`src/rtl/fp16_mul_arbiter.sv`:
```
// fp16_mul_arbiter
//   Shares one fixed-latency, non-stallable FP16 multiplier core among NREQ
//   requesters. Round-robin grant, registered issue to the core, a tag pipe
//   that re-associates each core result with its requester ID, and a
//   first-word-fall-through result FIFO drained over one valid/ready channel.
//   Issue is credit-limited so the FIFO can never overflow.
//
// Ports
//   clk, rstn              clock, synchronous active-low reset (shared with core)
//   req_valid/req_ready    per-requester handshake; req_ready is one-hot or zero
//   req_a, req_b           packed operands, requester i in bits [16i+15:16i]
//   mul_valid/mul_a/mul_b  registered issue to the core
//   mul_valid_out          core result strobe, LAT cycles after mul_valid
//   mul_result, mul_flags  core result and {overflow, zero, NaN, precisionLost}
//   rsp_valid/rsp_ready    shared response handshake (FIFO head)
//   rsp_id/result/flags    head entry contents (zero while empty)
//   err                    sticky: core strobe and tag pipe disagreed
//   inflight               operations issued and not yet out of the core
module fp16_mul_arbiter #(
   parameter int unsigned NREQ = 4,
   parameter int unsigned LAT  = 4,
   parameter int unsigned OUTQ = 8,
   parameter int unsigned IDW  = 2
) (
   input  logic                       clk,
   input  logic                       rstn,
   input  logic [NREQ-1:0]            req_valid,
   output logic [NREQ-1:0]            req_ready,
   input  logic [16*NREQ-1:0]         req_a,
   input  logic [16*NREQ-1:0]         req_b,
   output logic                       mul_valid,
   output logic [15:0]                mul_a,
   output logic [15:0]                mul_b,
   input  logic                       mul_valid_out,
   input  logic [15:0]                mul_result,
   input  logic [3:0]                 mul_flags,
   output logic                       rsp_valid,
   input  logic                       rsp_ready,
   output logic [IDW-1:0]             rsp_id,
   output logic [15:0]                rsp_result,
   output logic [3:0]                 rsp_flags,
   output logic                       err,
   output logic [$clog2(LAT+1)-1:0]   inflight
);

   // The tag pipe spans LAT+1 cycles, so up to LAT+1 ops can be counted.
   localparam int unsigned IFW  = $clog2(LAT+2);
   localparam int unsigned OCW  = $clog2(OUTQ+1);
   localparam int unsigned PW   = (OUTQ > 1) ? $clog2(OUTQ) : 1;
   localparam int unsigned ENTW = IDW + 16 + 4;

   // ---------------------------------------------------------------------
   // State
   // ---------------------------------------------------------------------
   logic [IDW-1:0]          ptr_q;
   logic [IFW-1:0]          inflight_q;
   logic [OCW-1:0]          occ_q;
   logic [LAT:0]            tag_v_q;
   logic [LAT:0][IDW-1:0]   tag_id_q;
   logic                    mul_valid_q;
   logic [15:0]             mul_a_q;
   logic [15:0]             mul_b_q;
   logic                    err_q;
   logic [PW-1:0]           wr_ptr_q;
   logic [PW-1:0]           rd_ptr_q;
   logic [ENTW-1:0]         mem [OUTQ];

   // ---------------------------------------------------------------------
   // Combinational control
   // ---------------------------------------------------------------------
   logic                    credit;
   logic                    issue;
   logic [NREQ-1:0]         grant_oh;
   logic [IDW-1:0]          grant_idx;
   int unsigned             scan_idx;
   logic                    tag_out_v;
   logic [IDW-1:0]          tag_out_id;
   logic                    push;
   logic                    pop;
   logic [ENTW-1:0]         head;

   assign credit     = (32'(inflight_q) + 32'(occ_q)) < OUTQ;
   assign tag_out_v  = tag_v_q[LAT];
   assign tag_out_id = tag_id_q[LAT];
   assign push       = mul_valid_out & tag_out_v;
   assign rsp_valid  = (occ_q != '0);
   assign pop        = rsp_valid & rsp_ready;
   assign head       = mem[rd_ptr_q];

   // Round-robin search starting at ptr_q, wrapping at NREQ.
   always_comb begin
      grant_oh  = '0;
      grant_idx = '0;
      issue     = 1'b0;
      scan_idx  = 0;
      for (int unsigned i = 0; i < NREQ; i++) begin
         scan_idx = 32'(ptr_q) + i;
         if (scan_idx >= NREQ) begin
            scan_idx = scan_idx - NREQ;
         end
         if (credit && !issue && req_valid[scan_idx]) begin
            issue              = 1'b1;
            grant_idx          = IDW'(scan_idx);
            grant_oh[scan_idx] = 1'b1;
         end
      end
   end

   assign req_ready = grant_oh;

   // ---------------------------------------------------------------------
   // Round-robin pointer
   // ---------------------------------------------------------------------
   always_ff @(posedge clk) begin
      if (!rstn) begin
         ptr_q <= '0;
      end else if (issue) begin
         if (32'(grant_idx) == NREQ - 1) begin
            ptr_q <= '0;
         end else begin
            ptr_q <= grant_idx + IDW'(1);
         end
      end
   end

   // ---------------------------------------------------------------------
   // Issue registers; operands hold when idle
   // ---------------------------------------------------------------------
   always_ff @(posedge clk) begin
      if (!rstn) begin
         mul_valid_q <= 1'b0;
         mul_a_q     <= '0;
         mul_b_q     <= '0;
      end else begin
         mul_valid_q <= issue;
         if (issue) begin
            mul_a_q <= req_a[32'(grant_idx)*16 +: 16];
            mul_b_q <= req_b[32'(grant_idx)*16 +: 16];
         end
      end
   end

   assign mul_valid = mul_valid_q;
   assign mul_a     = mul_a_q;
   assign mul_b     = mul_b_q;

   // ---------------------------------------------------------------------
   // Tag pipe: entered in the grant cycle, so its last stage lines up with
   // mul_valid_out (one register cycle of issue plus LAT of core).
   // ---------------------------------------------------------------------
   always_ff @(posedge clk) begin
      if (!rstn) begin
         tag_v_q  <= '0;
         tag_id_q <= '0;
      end else begin
         tag_v_q  <= {tag_v_q[LAT-1:0], issue};
         tag_id_q <= {tag_id_q[LAT-1:0], grant_idx};
      end
   end

   // ---------------------------------------------------------------------
   // In-flight counter. The decrement follows the tag leaving the pipe, so
   // a spurious core strobe cannot underflow it and a missing strobe does
   // not leak a credit; in normal operation both coincide.
   // ---------------------------------------------------------------------
   always_ff @(posedge clk) begin
      if (!rstn) begin
         inflight_q <= '0;
      end else begin
         unique case ({issue, tag_out_v})
            2'b10:   inflight_q <= inflight_q + IFW'(1);
            2'b01:   inflight_q <= inflight_q - IFW'(1);
            default: inflight_q <= inflight_q;
         endcase
      end
   end

   assign inflight = inflight_q[$clog2(LAT+1)-1:0];

   // ---------------------------------------------------------------------
   // Sticky protocol error
   // ---------------------------------------------------------------------
   always_ff @(posedge clk) begin
      if (!rstn) begin
         err_q <= 1'b0;
      end else if (mul_valid_out != tag_out_v) begin
         err_q <= 1'b1;
      end
   end

   assign err = err_q;

   // ---------------------------------------------------------------------
   // Result FIFO (first-word-fall-through)
   // ---------------------------------------------------------------------
   always_ff @(posedge clk) begin
      if (push) begin
         mem[wr_ptr_q] <= {tag_out_id, mul_result, mul_flags};
      end
   end

   always_ff @(posedge clk) begin
      if (!rstn) begin
         wr_ptr_q <= '0;
         rd_ptr_q <= '0;
         occ_q    <= '0;
      end else begin
         if (push) begin
            if (32'(wr_ptr_q) == OUTQ - 1) begin
               wr_ptr_q <= '0;
            end else begin
               wr_ptr_q <= wr_ptr_q + PW'(1);
            end
         end
         if (pop) begin
            if (32'(rd_ptr_q) == OUTQ - 1) begin
               rd_ptr_q <= '0;
            end else begin
               rd_ptr_q <= rd_ptr_q + PW'(1);
            end
         end
         unique case ({push, pop})
            2'b10:   occ_q <= occ_q + OCW'(1);
            2'b01:   occ_q <= occ_q - OCW'(1);
            default: occ_q <= occ_q;
         endcase
      end
   end

   // Head fields are forced to zero while empty so outputs stay defined.
   assign rsp_id     = rsp_valid ? head[ENTW-1 -: IDW] : '0;
   assign rsp_result = rsp_valid ? head[19:4]          : '0;
   assign rsp_flags  = rsp_valid ? head[3:0]           : '0;

endmodule

```
`config.mk`:
```
export PLATFORM = ihp-sg13g2
export DESIGN_NAME = fp16_mul_arbiter
export DESIGN_NICKNAME = d
export VERILOG_FILES = /design/src/rtl/fp16_mul_arbiter.sv
export SDC_FILE = /design/constraint.sdc
export NUM_CORES = 1
export LEC_CHECK = 0
export ABC_CLOCK_PERIOD_IN_PS = 2000
export BUFFER_PORTS_ARGS = -buffer_cell sg13g2_buf_2
export CAP_MARGIN = 20
export CORE_MARGIN = 20
export CORE_UTILIZATION = 45
export DETAILED_ROUTE_END_ITERATION = 16
export PLACE_DENSITY = 0.7
export SYNTH_ARGS = -nofsm -noshare
export SYNTH_HDL_FRONTEND = slang
export SYNTH_SLANG_ARGS = --single-unit
export TNS_END_PERCENT = 100
```
`constraint.sdc`:
```
create_clock -name clk -period 2 [get_ports clk]
set_input_delay 0.1 -clock clk [delete_from_list [all_inputs] [get_ports clk]]
set_output_delay 0.1 -clock clk [all_outputs]
set_load 0.05 [all_outputs]
```
== Word level (Yosys, flattened, before mapping) ==
Memory sizes are Yosys's and may differ from the RTL's. A register that Yosys moved wholly into a read port is not among the register bits.
Index checks and enable logic that the tools add are counted.

* Word-level logic and storage cells: 120
* Memories kept: 1
* Bits in registers: 64
* Input bits: 156
* RAM bits: 176

* Order comparisons: 13
* Reduce and logical (&&, ||, !) cells: 17
* Equality and inequality tests: 8
* Shift-type cells: 2
* Mux-type cells: 44
* Add/subtract/negate cells: 15
* Bitwise logic cells: 5

{| class="wikitable"
|+ Memory list
! memory !! words !! width !! rd ports !! clocked after Yosys merged registers in !! write ports !! RTL line !! RTL
|-
| mem || 8 || 22 || 1 || 1 || 1 || 66 || <nowiki>logic [ENTW-1:0] mem [OUTQ];</nowiki>
|}

{| class="wikitable"
|+ Operators by type and width
! operator !! count
|-
| $ge A32 B1 Y1 const B || 4
|-
| $lt A32 B3 Y1 const B || 4
|-
| $mux W32 || 4
|-
| $shiftx A64 B7 Y16 || 2
|-
| $mux W4 || 5
|-
| $mux W16 || 1
|-
| $mux W1 || 14
|-
| $mux W2 || 6
|-
| $mux W3 || 4
|-
| $or A4 B4 Y4 || 3
|-
| $sub A3 B3 Y4 const B || 3
|-
| $logic_and A1 B1 Y1 || 11
|-
| $add A3 B1 Y3 const B || 3
|-
| $ge A3 B3 Y1 const B || 3
|-
| $bmux W1 S2 || 4
|-
| $demux W1 S2 || 4
|-
| $pmux W4 S2 || 1
|-
| $add A2 B2 Y3 const B || 2
|-
| $eq A2 B2 Y1 const B || 3
|-
| $eq A3 B3 Y1 const B || 2
|-
| $pmux W3 S2 || 1
|-
| $add A3 B4 Y5 || 1
|-
| $lt A5 B4 Y1 const B || 1
|-
| $add A4 B1 Y4 const B || 1
|-
| other kinds (12) || 17
|}

== Longest topological paths before layout ==
Gate-level depths: netlist (run 1).

* Depth after elaboration: 20
* Mapped depth: 10
* Gate-level depth less buffers: 6

== Least setup slack after synthesis (run 1) ==
No wires, ideal clock.

* Path type: register -> register
* Start: register inflight_q[0] (netlist: inflight[0])
* End: register mul_a_q[10] (netlist: mul_a[10])
* Buffers on the path: 3
* Stages on the path, launching flop included: 10
* Clock period less this slack: 1482 ps
* Data arrival time: 1344 ps
* Slack: 518 ps
* Cells stage by stage: dfrbpq_1 buf_4 a22oi_1 or3_2 nand2_2 buf_8 buf_1 o21ai_1 a21o_1 a221oi_1

* Word-level cells in the longest chain between the ends: 17
* Elaborated cells on any way between the ends: 21
* Classes of those cells: add/sub: 1; order compare: 1; shift: 1; mux: 8; reduce/logical: 10

{| class="wikitable"
|+ RTL lines
! item !! RTL line !! RTL
|-
| start, declared || 56 || <nowiki>logic [IFW-1:0] inflight_q;</nowiki>
|-
| start signal, assigned || 171 || <nowiki>2'b10: inflight_q <= inflight_q + IFW'(1);</nowiki>
|-
| start signal, assigned || 172 || <nowiki>2'b01: inflight_q <= inflight_q - IFW'(1);</nowiki>
|-
| start signal, assigned || 173 || <nowiki>default: inflight_q <= inflight_q;</nowiki>
|-
| $add A3 B4 Y5 (*) || 82 || <nowiki>assign credit = (32'(inflight_q) + 32'(occ_q)) < OUTQ;</nowiki>
|-
| $lt A5 B4 Y1 (*) || 82 ||
|-
| $logic_and A1 B1 Y1 || 101 || <nowiki>if (credit && !issue && req_valid[scan_idx]) begin</nowiki>
|-
| $mux W1 || 101 ||
|-
| $logic_not A1 Y1 || 101 ||
|-
| $logic_and A1 B1 Y1 (2 in series) || 101 ||
|-
| $mux W1 || 101 ||
|-
| $logic_not A1 Y1 || 101 ||
|-
| $logic_and A1 B1 Y1 (2 in series) || 101 ||
|-
| $mux W1 || 101 ||
|-
| $logic_not A1 Y1 || 101 ||
|-
| $logic_and A1 B1 Y1 (2 in series) || 101 ||
|-
| $mux W2 || 101 ||
|-
| $shiftx A64 B7 Y16 || 137 || <nowiki>mul_a_q <= req_a[32'(grant_idx)*16 +: 16];</nowiki>
|-
| end signal, assigned || 137 ||
|-
| end, declared || 61 || <nowiki>logic [15:0] mul_a_q;</nowiki>
|}

Every way passes the cells marked *; elsewhere a longest branch is shown, timed or not.
A chain may end at the register's enable or synchronous reset.

== Final worst setup path (run 1) ==
* Start: register ptr_q[0]
* End: register mul_a_q[10] (netlist: mul_a[10])

* Word-level cells in the longest chain between the ends: 19
* Elaborated cells on any way between the ends: 42
* Classes of those cells: add/sub: 7; order compare: 4; shift: 1; mux: 20; reduce/logical: 10

{| class="wikitable"
|+ RTL lines
! item !! RTL line !! RTL
|-
| start, declared || 55 || <nowiki>logic [IDW-1:0] ptr_q;</nowiki>
|-
| start signal, assigned || 121 || <nowiki>ptr_q <= grant_idx + IDW'(1);</nowiki>
|-
| $sub A2 B3 Y4 / $ge A2 B3 Y1 (equally long branches) || 99, 98 ||
|-
| $mux W32 || 98 || <nowiki>if (scan_idx >= NREQ) begin</nowiki>
|-
| $bmux W1 S2 || 101 ||
|-
| $mux W1 (not written as such) || 101 ||
|-
| $logic_and A1 B1 Y1 || 101 ||
|-
| $mux W1 || 101 ||
|-
| $logic_not A1 Y1 || 101 ||
|-
| $logic_and A1 B1 Y1 (2 in series) || 101 ||
|-
| $mux W1 || 101 ||
|-
| $logic_not A1 Y1 || 101 ||
|-
| $logic_and A1 B1 Y1 (2 in series) || 101 ||
|-
| $mux W1 || 101 ||
|-
| $logic_not A1 Y1 || 101 ||
|-
| $logic_and A1 B1 Y1 (2 in series) || 101 ||
|-
| $mux W2 || 101 ||
|-
| $shiftx A64 B7 Y16 || 137 ||
|}

Several ways; a longest one is shown, not always the timed one. The select of a mux whose other input is x is not followed.

==> impl_metrics.yaml, run 1 <==
synth:
  synthCells: 1009
  synthDominantAreaCellType: "sg13g2_dfrbpq_1"
  yosys_warnings: 1
  ys.flop_type: "sg13g2_dfrbpq_1"
  synthDominantCellAreaShare: 0.523
  mapped_avg_cell_area_sq_um: 22.5
  synthesized_area_sq_mm: 0.0227
  synth_sequential_area_ratio: 0.523
  synth-seq-cells: 242
  post-synth-top-count-cell: "sg13g2_dfrbpq_1"
  most_used_standard_cells_in_the_synthesized_netlist: "sg13g2_dfrbpq_1 (242), sg13g2_mux2_1 (179), sg13g2_o21ai_1 (75)"
  post_synth_main_area_contributors: "sg13g2_dfrbpq_1 (52%), sg13g2_mux2_1 (14%), sg13g2_mux4_1 (7.4%), sg13g2_buf_8 (3.6%), sg13g2_o21ai_1 (3.0%)"
  yosysUniqueCellTypes: 35
placed_design:
  dp_hpwl_um: 36400
  portBuffers: 219
  finalWeightedCongestion: 0.641
route:
  wire_per_inst_um: 30.6
  metal4RoutedLength_um: 690
  drt-total-wl_um: 46400
  wirelength_metal2_um: 23800
  top_layer: "Metal4"
  dr.first_iter.drc_count: 383
  vias_per_cell: 5.90
  drt_first_pass_iters: 4
  metal3_wirelength_um: 21900
  final_antenna_net_count: 0
  drc: 0
  vias: 8951
cts:
  clk_pin_slew_worst_paths_ns: 0.03
  h_tree_depth_reported_by_cts: 3
  cts_made_buffers: 40
  worstSkewPairLatency_ns: 0.30
  number_of_setup_buffers_added_after_cts: 0
  cts-root-buf: "sg13g2_buf_8"
  cts_tree: "built"
  cts.sink_count: 242
  postCtsResizedCells: 0
  max-clock-path-buffers: 3
  ctsHoldBuffers: 0
floorplanning:
  initial_utilization: 0.462
  rows: 58
  io-pin-count: 220
  tapCellCount: 0
  die_outline_area_sq_mm: 0.0700
  die-height_um: 265
  die_x_um: 265
  core_area_sq_mm: 0.0491
power_and_ir_drop:
  cellLeakagePower_nw: 1530
  p_per_area_mw_per_mm2: 476
  finalPower_mw: 13.1
  worst_ir_drop_vdd_v: 0.00952
layout:
  insertedDiodeCount: 0
  drive_gt1_frac: 0.203
  syn_to_final_growth_pct: 21.5
  post-route-util: 0.561
  n_fill_cell: 2517
  nets: 1672
grt:
  via_count_of_the_first_global_routing_pass: 9796
  grt_remaining_overflow: 0
  largest_net_degree_at_the_start_of_global_routing: 9
  grt_antenna_before_repair: 0
  all_layer_gr_usage: 0.0864
  grt_pass1_wl_um: 70100
hold_path:
  hold-path-cell-count: 3
  hold_end: "mul_b[10]"
  min-delay-path-class: "in2reg"
  hp-start: "req_b[26]"
sta:
  slew_headroom: 0.775
  final.period_utilization: 0.852
  rsz0062_at_grt: "no"
  timing_hold_violations_final: 0
  final.setup_skew_ns: 0.0118
  timing.setup.tns_ns: 0
  min_period_ns: 1.70
  drv_fanout: 0
  final_count_of_pins_violating_max_slew: 0
  worst-slew-pin-transition_ns: 0.564
  fmax_ghz: 0.587
  timing.final.setup_violations: 0
job:
  maxCapViolations: 0
critical_path:
  critical_path_required_ns: 2.15
  worst-path-max-fanout: 8
  crit-reg2reg-capture: "mul_a[10]"
  cell_chain_of_the_critical_path: "buf_1, nor2b_1, o21ai_1, a22oi_1, buf_2, buf_2, buf_1, o21ai_1, a21o_1, a221oi_1"
  regToRegStartpoint: "ptr_q[0]"
  timing.reg2reg.setup_slack_ns: 0.30
  critical_path.n_buffers_inverters: 4
  crit_slowest_cell: "sg13g2_dfrbpq_1"
  critPathKind: "reg2reg"
  timing.critical_path.to_type: "flip-flop"
  worst_reg_to_reg_path_cell_count: 10
  worst_setup_path_start_kind: "flip-flop"
  cp_data_arrival_time_ns: 1.85
  timing.critical_path.slowest_cell_delay_ns: 0.21
  critPathTopFamily: "buffers and inverters"
run_status:
  outcome: "finished, final reports clean"
## cell usage in the layout (no fill, tap or decap), types with 4 or more instances in the layout
cell type,instances
sg13g2_a21o_1,38
sg13g2_a21oi_1,69
sg13g2_a221oi_1,34
sg13g2_a22oi_1,37
sg13g2_and2_1,18
sg13g2_buf_1,91
sg13g2_buf_16,33
sg13g2_buf_2,243
sg13g2_buf_4,5
sg13g2_buf_8,12
sg13g2_dfrbpq_1,242
sg13g2_inv_1,7
sg13g2_mux2_1,179
sg13g2_mux4_1,44
sg13g2_nand2_1,31
sg13g2_nand2b_1,30
sg13g2_nand3_1,4
sg13g2_nor2_1,27
sg13g2_nor2b_1,7
sg13g2_nor3_1,6
sg13g2_nor4_2,6
sg13g2_o21ai_1,75
sg13g2_or2_1,6
sg13g2_tiehi,242
sg13g2_xnor2_1,4
sg13g2_xor2_1,7
## tightest hold or removal path: cells and delay by family
kind | cells | cell delay, ns
buffers and inverters | 1 | 0.06
AOI/OAI and AO/OA | 2 | 0.12
## sequential cells by signal (all words and copies together), names as in the netlist, named ones only
| register | cells |
|---|---|
| tag_out_id | 2 |
| wr_ptr_q | 3 |
| tag_v_q | 5 |
| rd_ptr_q | 3 |
| mul_a | 16 |
| mul_b | 16 |
| ptr_q | 2 |
| tag_id_q | 8 |
| err | 1 |
| occ_q | 4 |
| mem | 176 |
| inflight | 3 |
## stage by stage
step | hold WS [ns] | setup WS, ns | area (sq um) | instances
final | 0.0283 | 0.295 | 27600 | 1516
after global routing | 0.000859 | 0.142 | 27600 | 1516
after CTS | 0.00178 | 0.272 | 27600 | 1516
after detailed placement | 0.255 | 0.349 | 25900 | 1474
after global placement | 0.252 | 0.389 | 25900 | 1474
after floorplan | 0.248 | 0.518 | 24400 | 1250
## layout make-up
cell class	instances	area, sq um	area share
sequential	242	11900	0.430
clock buffer	42	1710	0.0620
multi-input combinational	639	9180	0.333
tie	242	1760	0.0637
inverter	9	52.6	0.00191
timing repair buffer	342	3010	0.109
## cell families (layout without fill, tap and decap cells)
family                 count (synthesis)  count (layout)  share of synthesized area
AO/OA/AOI/OAI                        255             255                      0.120
XOR/XNOR                              11              11                    0.00704
buffers and inverters                127             393                     0.0727
flip-flops                           242             242                      0.523
multiplexers                         223             223                      0.217
other                                  1             242                   0.000320
AND/OR/NAND/NOR                      150             150                     0.0609
## layer usage
| layer | track usage | up-vias |
|---|---|---|
| Metal4 | 0.000124 | 0 |
| Metal3 | 0.149 | 148 |
| Metal2 | 0.201 | 4083 |
| Metal5 | 0 | - |
| Metal1 | - | 4720 |
## where the power goes
group,total [mW],internal [mW],switching (mW)
clock,4.14,2.72,1.42
sequential,7.00,6.88,0.121
combinational,1.98,0.735,1.24
## worst max-delay path by stage
stage | to | cells past startpoint | slack [ns] | from
floorplan | mul_a[10] | 9 | 0.52 | inflight[0]
global placement | mul_a[10] | 10 | 0.39 | ptr_q[0]
detailed placement | mul_b[1] | 10 | 0.35 | ptr_q[0]
CTS | rsp_result[13] | 5 | 0.27 | occ_q[2]
global route | mul_a[8] | 10 | 0.14 | ptr_q[0]
finish | mul_a[10] | 10 | 0.30 | ptr_q[0]
No activity file was read; power rests on OpenSTA's default activity.
==> run 2, diff against run 1 <==
--- a/config.mk
+++ b/config.mk
@@ -8,10 +8,13 @@
 export ABC_CLOCK_PERIOD_IN_PS = 2000
 export BUFFER_PORTS_ARGS = -buffer_cell sg13g2_buf_2
 export CAP_MARGIN = 20
+export CELL_PAD_IN_SITES_DETAIL_PLACEMENT = 1
+export CELL_PAD_IN_SITES_GLOBAL_PLACEMENT = 2
 export CORE_MARGIN = 20
-export CORE_UTILIZATION = 45
+export CORE_UTILIZATION = 44
 export DETAILED_ROUTE_END_ITERATION = 16
-export PLACE_DENSITY = 0.7
+export PLACE_DENSITY = 0.91
+export RECOVER_POWER = 25
 export SYNTH_ARGS = -nofsm -noshare
 export SYNTH_HDL_FRONTEND = slang
 export SYNTH_SLANG_ARGS = --single-unit
==> impl_metrics.yaml, run 2 (synthesis gave the netlist of run 1 again) <==
placed_design:
  finalWeightedCongestion: 0.625
  dp_hpwl_um: 39100
  dp_cells: 1480
  portBuffers: 219
  dpl-instance-area_sq_mm: 0.0259
critical_path:
  crit-reg2reg-capture: "mul_a[8]"
  crit_slowest_cell: "sg13g2_o21ai_1"
  cell_chain_of_the_critical_path: "or2_1, nor4_2, a221oi_1, o21ai_1, buf_2, a21oi_1, a221oi_1"
  timing.critical_path.slowest_cell_delay_ns: 0.46
  critical_path.n_buffers_inverters: 1
  worst_setup_path_start_kind: "flip-flop"
  timing.critical_path.to_type: "flip-flop"
  regToRegStartpoint: "ptr_q[1]"
  cp_data_arrival_time_ns: 1.99
  critPathTopFamily: "compound AO/OA/AOI/OAI gates"
  critical_path_required_ns: 2.13
  critPathKind: "reg2reg"
  timing.reg2reg.setup_slack_ns: 0.14
  worst-path-max-fanout: 8
  worst_reg_to_reg_path_cell_count: 7
  cpMostUsedCell: "sg13g2_a221oi_1"
floorplanning:
  die_outline_area_sq_mm: 0.0713
  die-height_um: 267
  die_x_um: 267
  io-pin-count: 220
  core_area_sq_mm: 0.0505
  initial_utilization: 0.449
  tapCellCount: 0
  rows: 59
cts:
  cts-root-buf: "sg13g2_buf_8"
  h_tree_depth_reported_by_cts: 3
  max-clock-path-buffers: 3
  cts_made_buffers: 40
  clk_pin_slew_worst_paths_ns: 0.03
  worstSkewPairLatency_ns: 0.30
  cts_tree: "built"
  postCtsResizedCells: 0
  cts.sink_count: 242
route:
  wire_per_inst_um: 33.2
  drt-total-wl_um: 50700
  drc: 0
  drt_first_pass_iters: 4
  dr.first_iter.drc_count: 414
  vias_per_cell: 5.96
  final_antenna_net_count: 0
  vias: 9095
hold_path:
  min-delay-path-class: "in2reg"
  hold-path-cell-count: 3
  hp-start: "req_a[23]"
  hold_end: "mul_a[7]"
sta:
  final.setup_skew_ns: 0.00931
  timing.final.setup_violations: 0
  final_count_of_pins_violating_max_slew: 0
  drv_fanout: 0
  timing_hold_violations_final: 0
  fmax_ghz: 0.537
  slew_headroom: 0.752
  final.period_utilization: 0.930
  rsz0062_at_grt: "no"
  worst-slew-pin-transition_ns: 0.622
  min_period_ns: 1.86
  timing.setup.tns_ns: 0
layout:
  multiInputGateArea_sq_mm: 0.00917
  nets: 1682
  regMostFlops: "mem"
  drive_gt1_frac: 0.170
  syn_to_final_growth_pct: 21.3
  ff_latch_area_sq_mm: 0.0119
  largest_register_ffs: 176
  most-common-layout-cells: "sg13g2_dfrbpq_1 (242), sg13g2_tiehi (242), sg13g2_buf_2 (200)"
  n_fill_cell: 3162
  post_layout_nonfiller_instances: 1526
  insertedDiodeCount: 0
  finalInstanceArea_sq_mm: 0.0275
grt:
  grt_remaining_overflow: 0
  via_count_of_the_first_global_routing_pass: 10297
  largest_net_degree_at_the_start_of_global_routing: 9
  grt_antenna_before_repair: 0
  grt_pass1_wl_um: 76700
  all_layer_gr_usage: 0.0922
power_and_ir_drop:
  cellLeakagePower_nw: 1460
  intPower_mw: 10.3
  sw_ratio: 0.215
  p_per_area_mw_per_mm2: 479
  share_seq_of_total_power: 0.531
  worst_ir_drop_vdd_v: 0.0122
  power.switching_mw: 2.83
  combinationalPowerShare: 0.153
  p_clk_frac: 0.316
job:
  maxCapViolations: 0
run_status:
  outcome: "finished, final reports clean"
[run 2: cell types whose count changed in the layout (fill, tap and decap cells not counted)]
cell	before	now
sg13g2_buf_1	91	147
sg13g2_nor4_2	6	5
sg13g2_dlygate4sd3_1	0	1
sg13g2_buf_4	5	0
sg13g2_buf_8	12	13
sg13g2_nor4_1	2	3
sg13g2_buf_2	243	200
[run 2: worst max path at each step]
stage	startpoint	to	slack (ns)	depth (start not counted)
floorplan	inflight[0]	mul_a[10]	0.52	9
global placement	ptr_q[1]	mul_a[8]	0.29	7
detailed placement	req_valid[1]	mul_a[8]	0.18	9
CTS	occ_q[2]	rsp_id[1]	0.09	5
global route	ptr_q[1]	mul_a[8]	0.06	7
finish	ptr_q[1]	mul_a[8]	0.14	7
[run 2: layout make-up]
cell class	count	share of cell area
sequential	242	0.431
timing repair buffer	352	0.109
tie	242	0.0638
clock buffer	42	0.0621
inverter	9	0.00191
multi-input combinational	639	0.333
[run 2: power groups by stage]
| stage | Clock, mW | Combinational (mW) | Sequential, mW |
|---|---|---|---|
| 4_1_cts | 4.20 | 2.00 | 7.01 |
| 3_5_place_dp | 0 | 1.98 | 7.06 |
| 3_3_place_gp | 0 | 1.97 | 7.05 |
| 2_1_floorplan | 0 | 1.32 | 7.18 |
| 5_1_grt | 4.37 | 2.18 | 7.02 |
| 6_report | 4.16 | 2.02 | 7.00 |
[run 2: tightest hold or removal path, stage by stage]
cell,delay [ns]
sg13g2_buf_2,0.06
sg13g2_a21oi_1,0.06
sg13g2_a221oi_1,0.06
[run 2: through the flow]
stage / worst slack, ns / total power [mW] / util / hold slack [ns]
floorplan: 0.518 / 8.51 / - / 0.248
global placement: 0.285 / 9.02 / 0.512 / 0.251
detailed placement: 0.175 / 9.04 / 0.512 / 0.254
CTS: 0.0879 / 13.2 / 0.546 / 0.00661
global route: 0.0616 / 13.6 / 0.545 / 0.00193
finish: 0.139 / 13.2 / 0.545 / 0.0329
[run 2: routing by layer]
layer   routed length (um)  vias to the layer above  global-route usage
Metal3               23500                       94               0.154
Metal1                   -                     4722                   -
Metal2               26700                     4279               0.222
Metal5                   0                        -                   0
Metal4                 476                        0            0.000120
[run 2: timing repair]
item	4_1_cts	5_1_grt
setup endpoints to repair	0	2
setup buffers	0	3
hold buffers	1	0
endpoints found under the hold margin	1	0
==> run 3, diff against run 2 <==
--- a/config.mk
+++ b/config.mk
@@ -10,6 +10,7 @@
 export CAP_MARGIN = 20
 export CELL_PAD_IN_SITES_DETAIL_PLACEMENT = 1
 export CELL_PAD_IN_SITES_GLOBAL_PLACEMENT = 2
+export CORE_ASPECT_RATIO = 0.8
 export CORE_MARGIN = 20
 export CORE_UTILIZATION = 44
 export DETAILED_ROUTE_END_ITERATION = 16
==> impl_metrics.yaml, run 3 (synthesis gave the netlist of run 1 again) <==
hold_path:
  hold_end: "mul_a[9]"
  hp-start: "req_a[41]"
  min-delay-path-class: "in2reg"
  hold-path-cell-count: 3
layout:
  syn_to_final_growth_pct: 21.3
  largest_register_ffs: 176
  most-common-layout-cells: "sg13g2_dfrbpq_1 (242), sg13g2_tiehi (242), sg13g2_buf_2 (195)"
  drive_gt1_frac: 0.169
  insertedDiodeCount: 0
  post-route-util: 0.542
  regMostFlops: "mem"
  nets: 1678
route:
  drt-total-wl_um: 49500
  vias_per_cell: 5.89
  wire_per_inst_um: 32.5
  final_antenna_net_count: 0
  vias: 8962
  dr.first_iter.drc_count: 334
  drt_first_pass_iters: 4
  drc: 0
cts:
  number_of_setup_buffers_added_after_cts: 0
  cts-root-buf: "sg13g2_buf_8"
  max-clock-path-buffers: 3
  worstSkewPairLatency_ns: 0.30
  cts_tree: "built"
  postCtsResizedCells: 0
  clk_pin_slew_worst_paths_ns: 0.03
  cts.sink_count: 242
  h_tree_depth_reported_by_cts: 3
  cts_made_buffers: 40
  ctsHoldBuffers: 1
critical_path:
  crit_slowest_cell: "sg13g2_buf_1"
  worst-path-max-fanout: 8
  timing.critical_path.to_type: "output port"
  cp_data_arrival_time_ns: 1.66
  worst_reg_to_reg_path_cell_count: 9
  critPathKind: "reg2out"
  timing.critical_path.slowest_cell_delay_ns: 0.40
  critical_path_required_ns: 1.90
  cell_chain_of_the_critical_path: "buf_1, mux4_1, nand2b_1, a21oi_1, buf_2"
  regToRegStartpoint: "ptr_q[0]"
  crit-reg2reg-capture: "mul_a[10]"
  timing.reg2reg.setup_slack_ns: 0.28
  worst_setup_path_start_kind: "flip-flop"
grt:
  grt_pass1_wl_um: 75200
  grt_use_metal3: 0.153
  grt.metal2_usage: 0.213
  metal4_usage: 0
  grt_antenna_before_repair: 0
  grt_busiest_layer: "Metal2"
  largest_net_degree_at_the_start_of_global_routing: 9
  via_count_of_the_first_global_routing_pass: 10262
  all_layer_gr_usage: 0.0901
  grt_remaining_overflow: 0
placed_design:
  portBuffers: 219
  dp_hpwl_um: 38400
  finalWeightedCongestion: 0.623
power_and_ir_drop:
  p_per_area_mw_per_mm2: 476
  cellLeakagePower_nw: 1490
  worst_ir_drop_vdd_v: 0.00483
floorplanning:
  tapCellCount: 0
  die_x_um: 294
  io-pin-count: 220
  die-height_um: 243
  rows: 53
  die_outline_area_sq_mm: 0.0715
  initial_utilization: 0.447
  core_area_sq_mm: 0.0508
sta:
  timing.setup.tns_ns: 0
  final_count_of_pins_violating_max_slew: 0
  min_period_ns: 1.76
  slew_headroom: 0.778
  worst-slew-pin-transition_ns: 0.556
  fmax_ghz: 0.569
  drv_fanout: 0
  final.period_utilization: 0.878
  final.setup_skew_ns: 0.00874
  rsz0062_at_grt: "no"
  timing.final.setup_violations: 0
  timing_hold_violations_final: 0
job:
  maxCapViolations: 0
run_status:
  outcome: "finished, final reports clean"
==> run 3: changes by cell type in the layout (fill, tap and decap cells not counted), sizes merged <==
cell | previous run | this run
dlygate4sd3 | 1 | 2
buf | 393 | 388
==> run 3: cell type report <==
cell class                 count  area [sq um]
multi-input combinational    639          9150
fill                        3164         23200
clock buffer                  42          1710
sequential                   242         11900
timing repair buffer         348          3010
inverter                       9          52.6
tie                          242          1760
==> run 3: per-layer routing <==
| metal | up-vias | wire length (um) | part of all wire |
|---|---|---|---|
| Metal5 | - | 0 | 0 |
| Metal4 | 0 | 300 | 0.0061 |
| Metal3 | 62 | 23200 | 0.47 |
| Metal2 | 4185 | 26000 | 0.52 |
| Metal1 | 4715 | - | - |
==> run 3: worst max-delay path by stage <==
stage	startpoint	to	slack, ns	cells past startpoint
2_1_floorplan	inflight[0]	mul_a[10]	0.52	9
3_3_place_gp	req_valid[2]	mul_a[5]	0.34	11
3_5_place_dp	req_valid[2]	mul_a[7]	0.24	11
4_1_cts	flip-flop	rsp_flags[2]	0.19	5
5_1_grt	flip-flop	rsp_flags[2]	0.1	5
6_report	flip-flop	rsp_flags[2]	0.24	5
==> run 3: report_power, final <==
group / switching, mW / total (mW) / internal [mW]
clock network: 1.43 / 4.15 / 2.72
logic: 1.26 / 1.96 / 0.705
registers: 0.119 / 7.00 / 6.88
==> run 3: worst max-delay path, delay by kind of cell, from the launching register on <==
kind	cells	cell delay [ns]
AND/OR/NAND/NOR	1	0.05
multiplexers	1	0.32
AO/OA/AOI/OAI	1	0.08
flip-flops	1	0.36
buffers and inverters	2	0.56
==> run 3: through the flow <==
step / cell area, sq um / setup slack [ns] / power, mW / cells / hold WS (ns)
5_1_grt: 27500 / 0.0971 / 13.5 / 1522 / 0.00397
4_1_cts: 27600 / 0.189 / 13.2 / 1521 / 0.000302
2_1_floorplan: 24400 / 0.518 / 8.51 / 1250 / 0.248
6_report: 27500 / 0.244 / 13.1 / 1522 / 0.0307
3_3_place_gp: 25900 / 0.338 / 9.00 / 1478 / 0.251
3_5_place_dp: 25900 / 0.241 / 9.03 / 1478 / 0.256
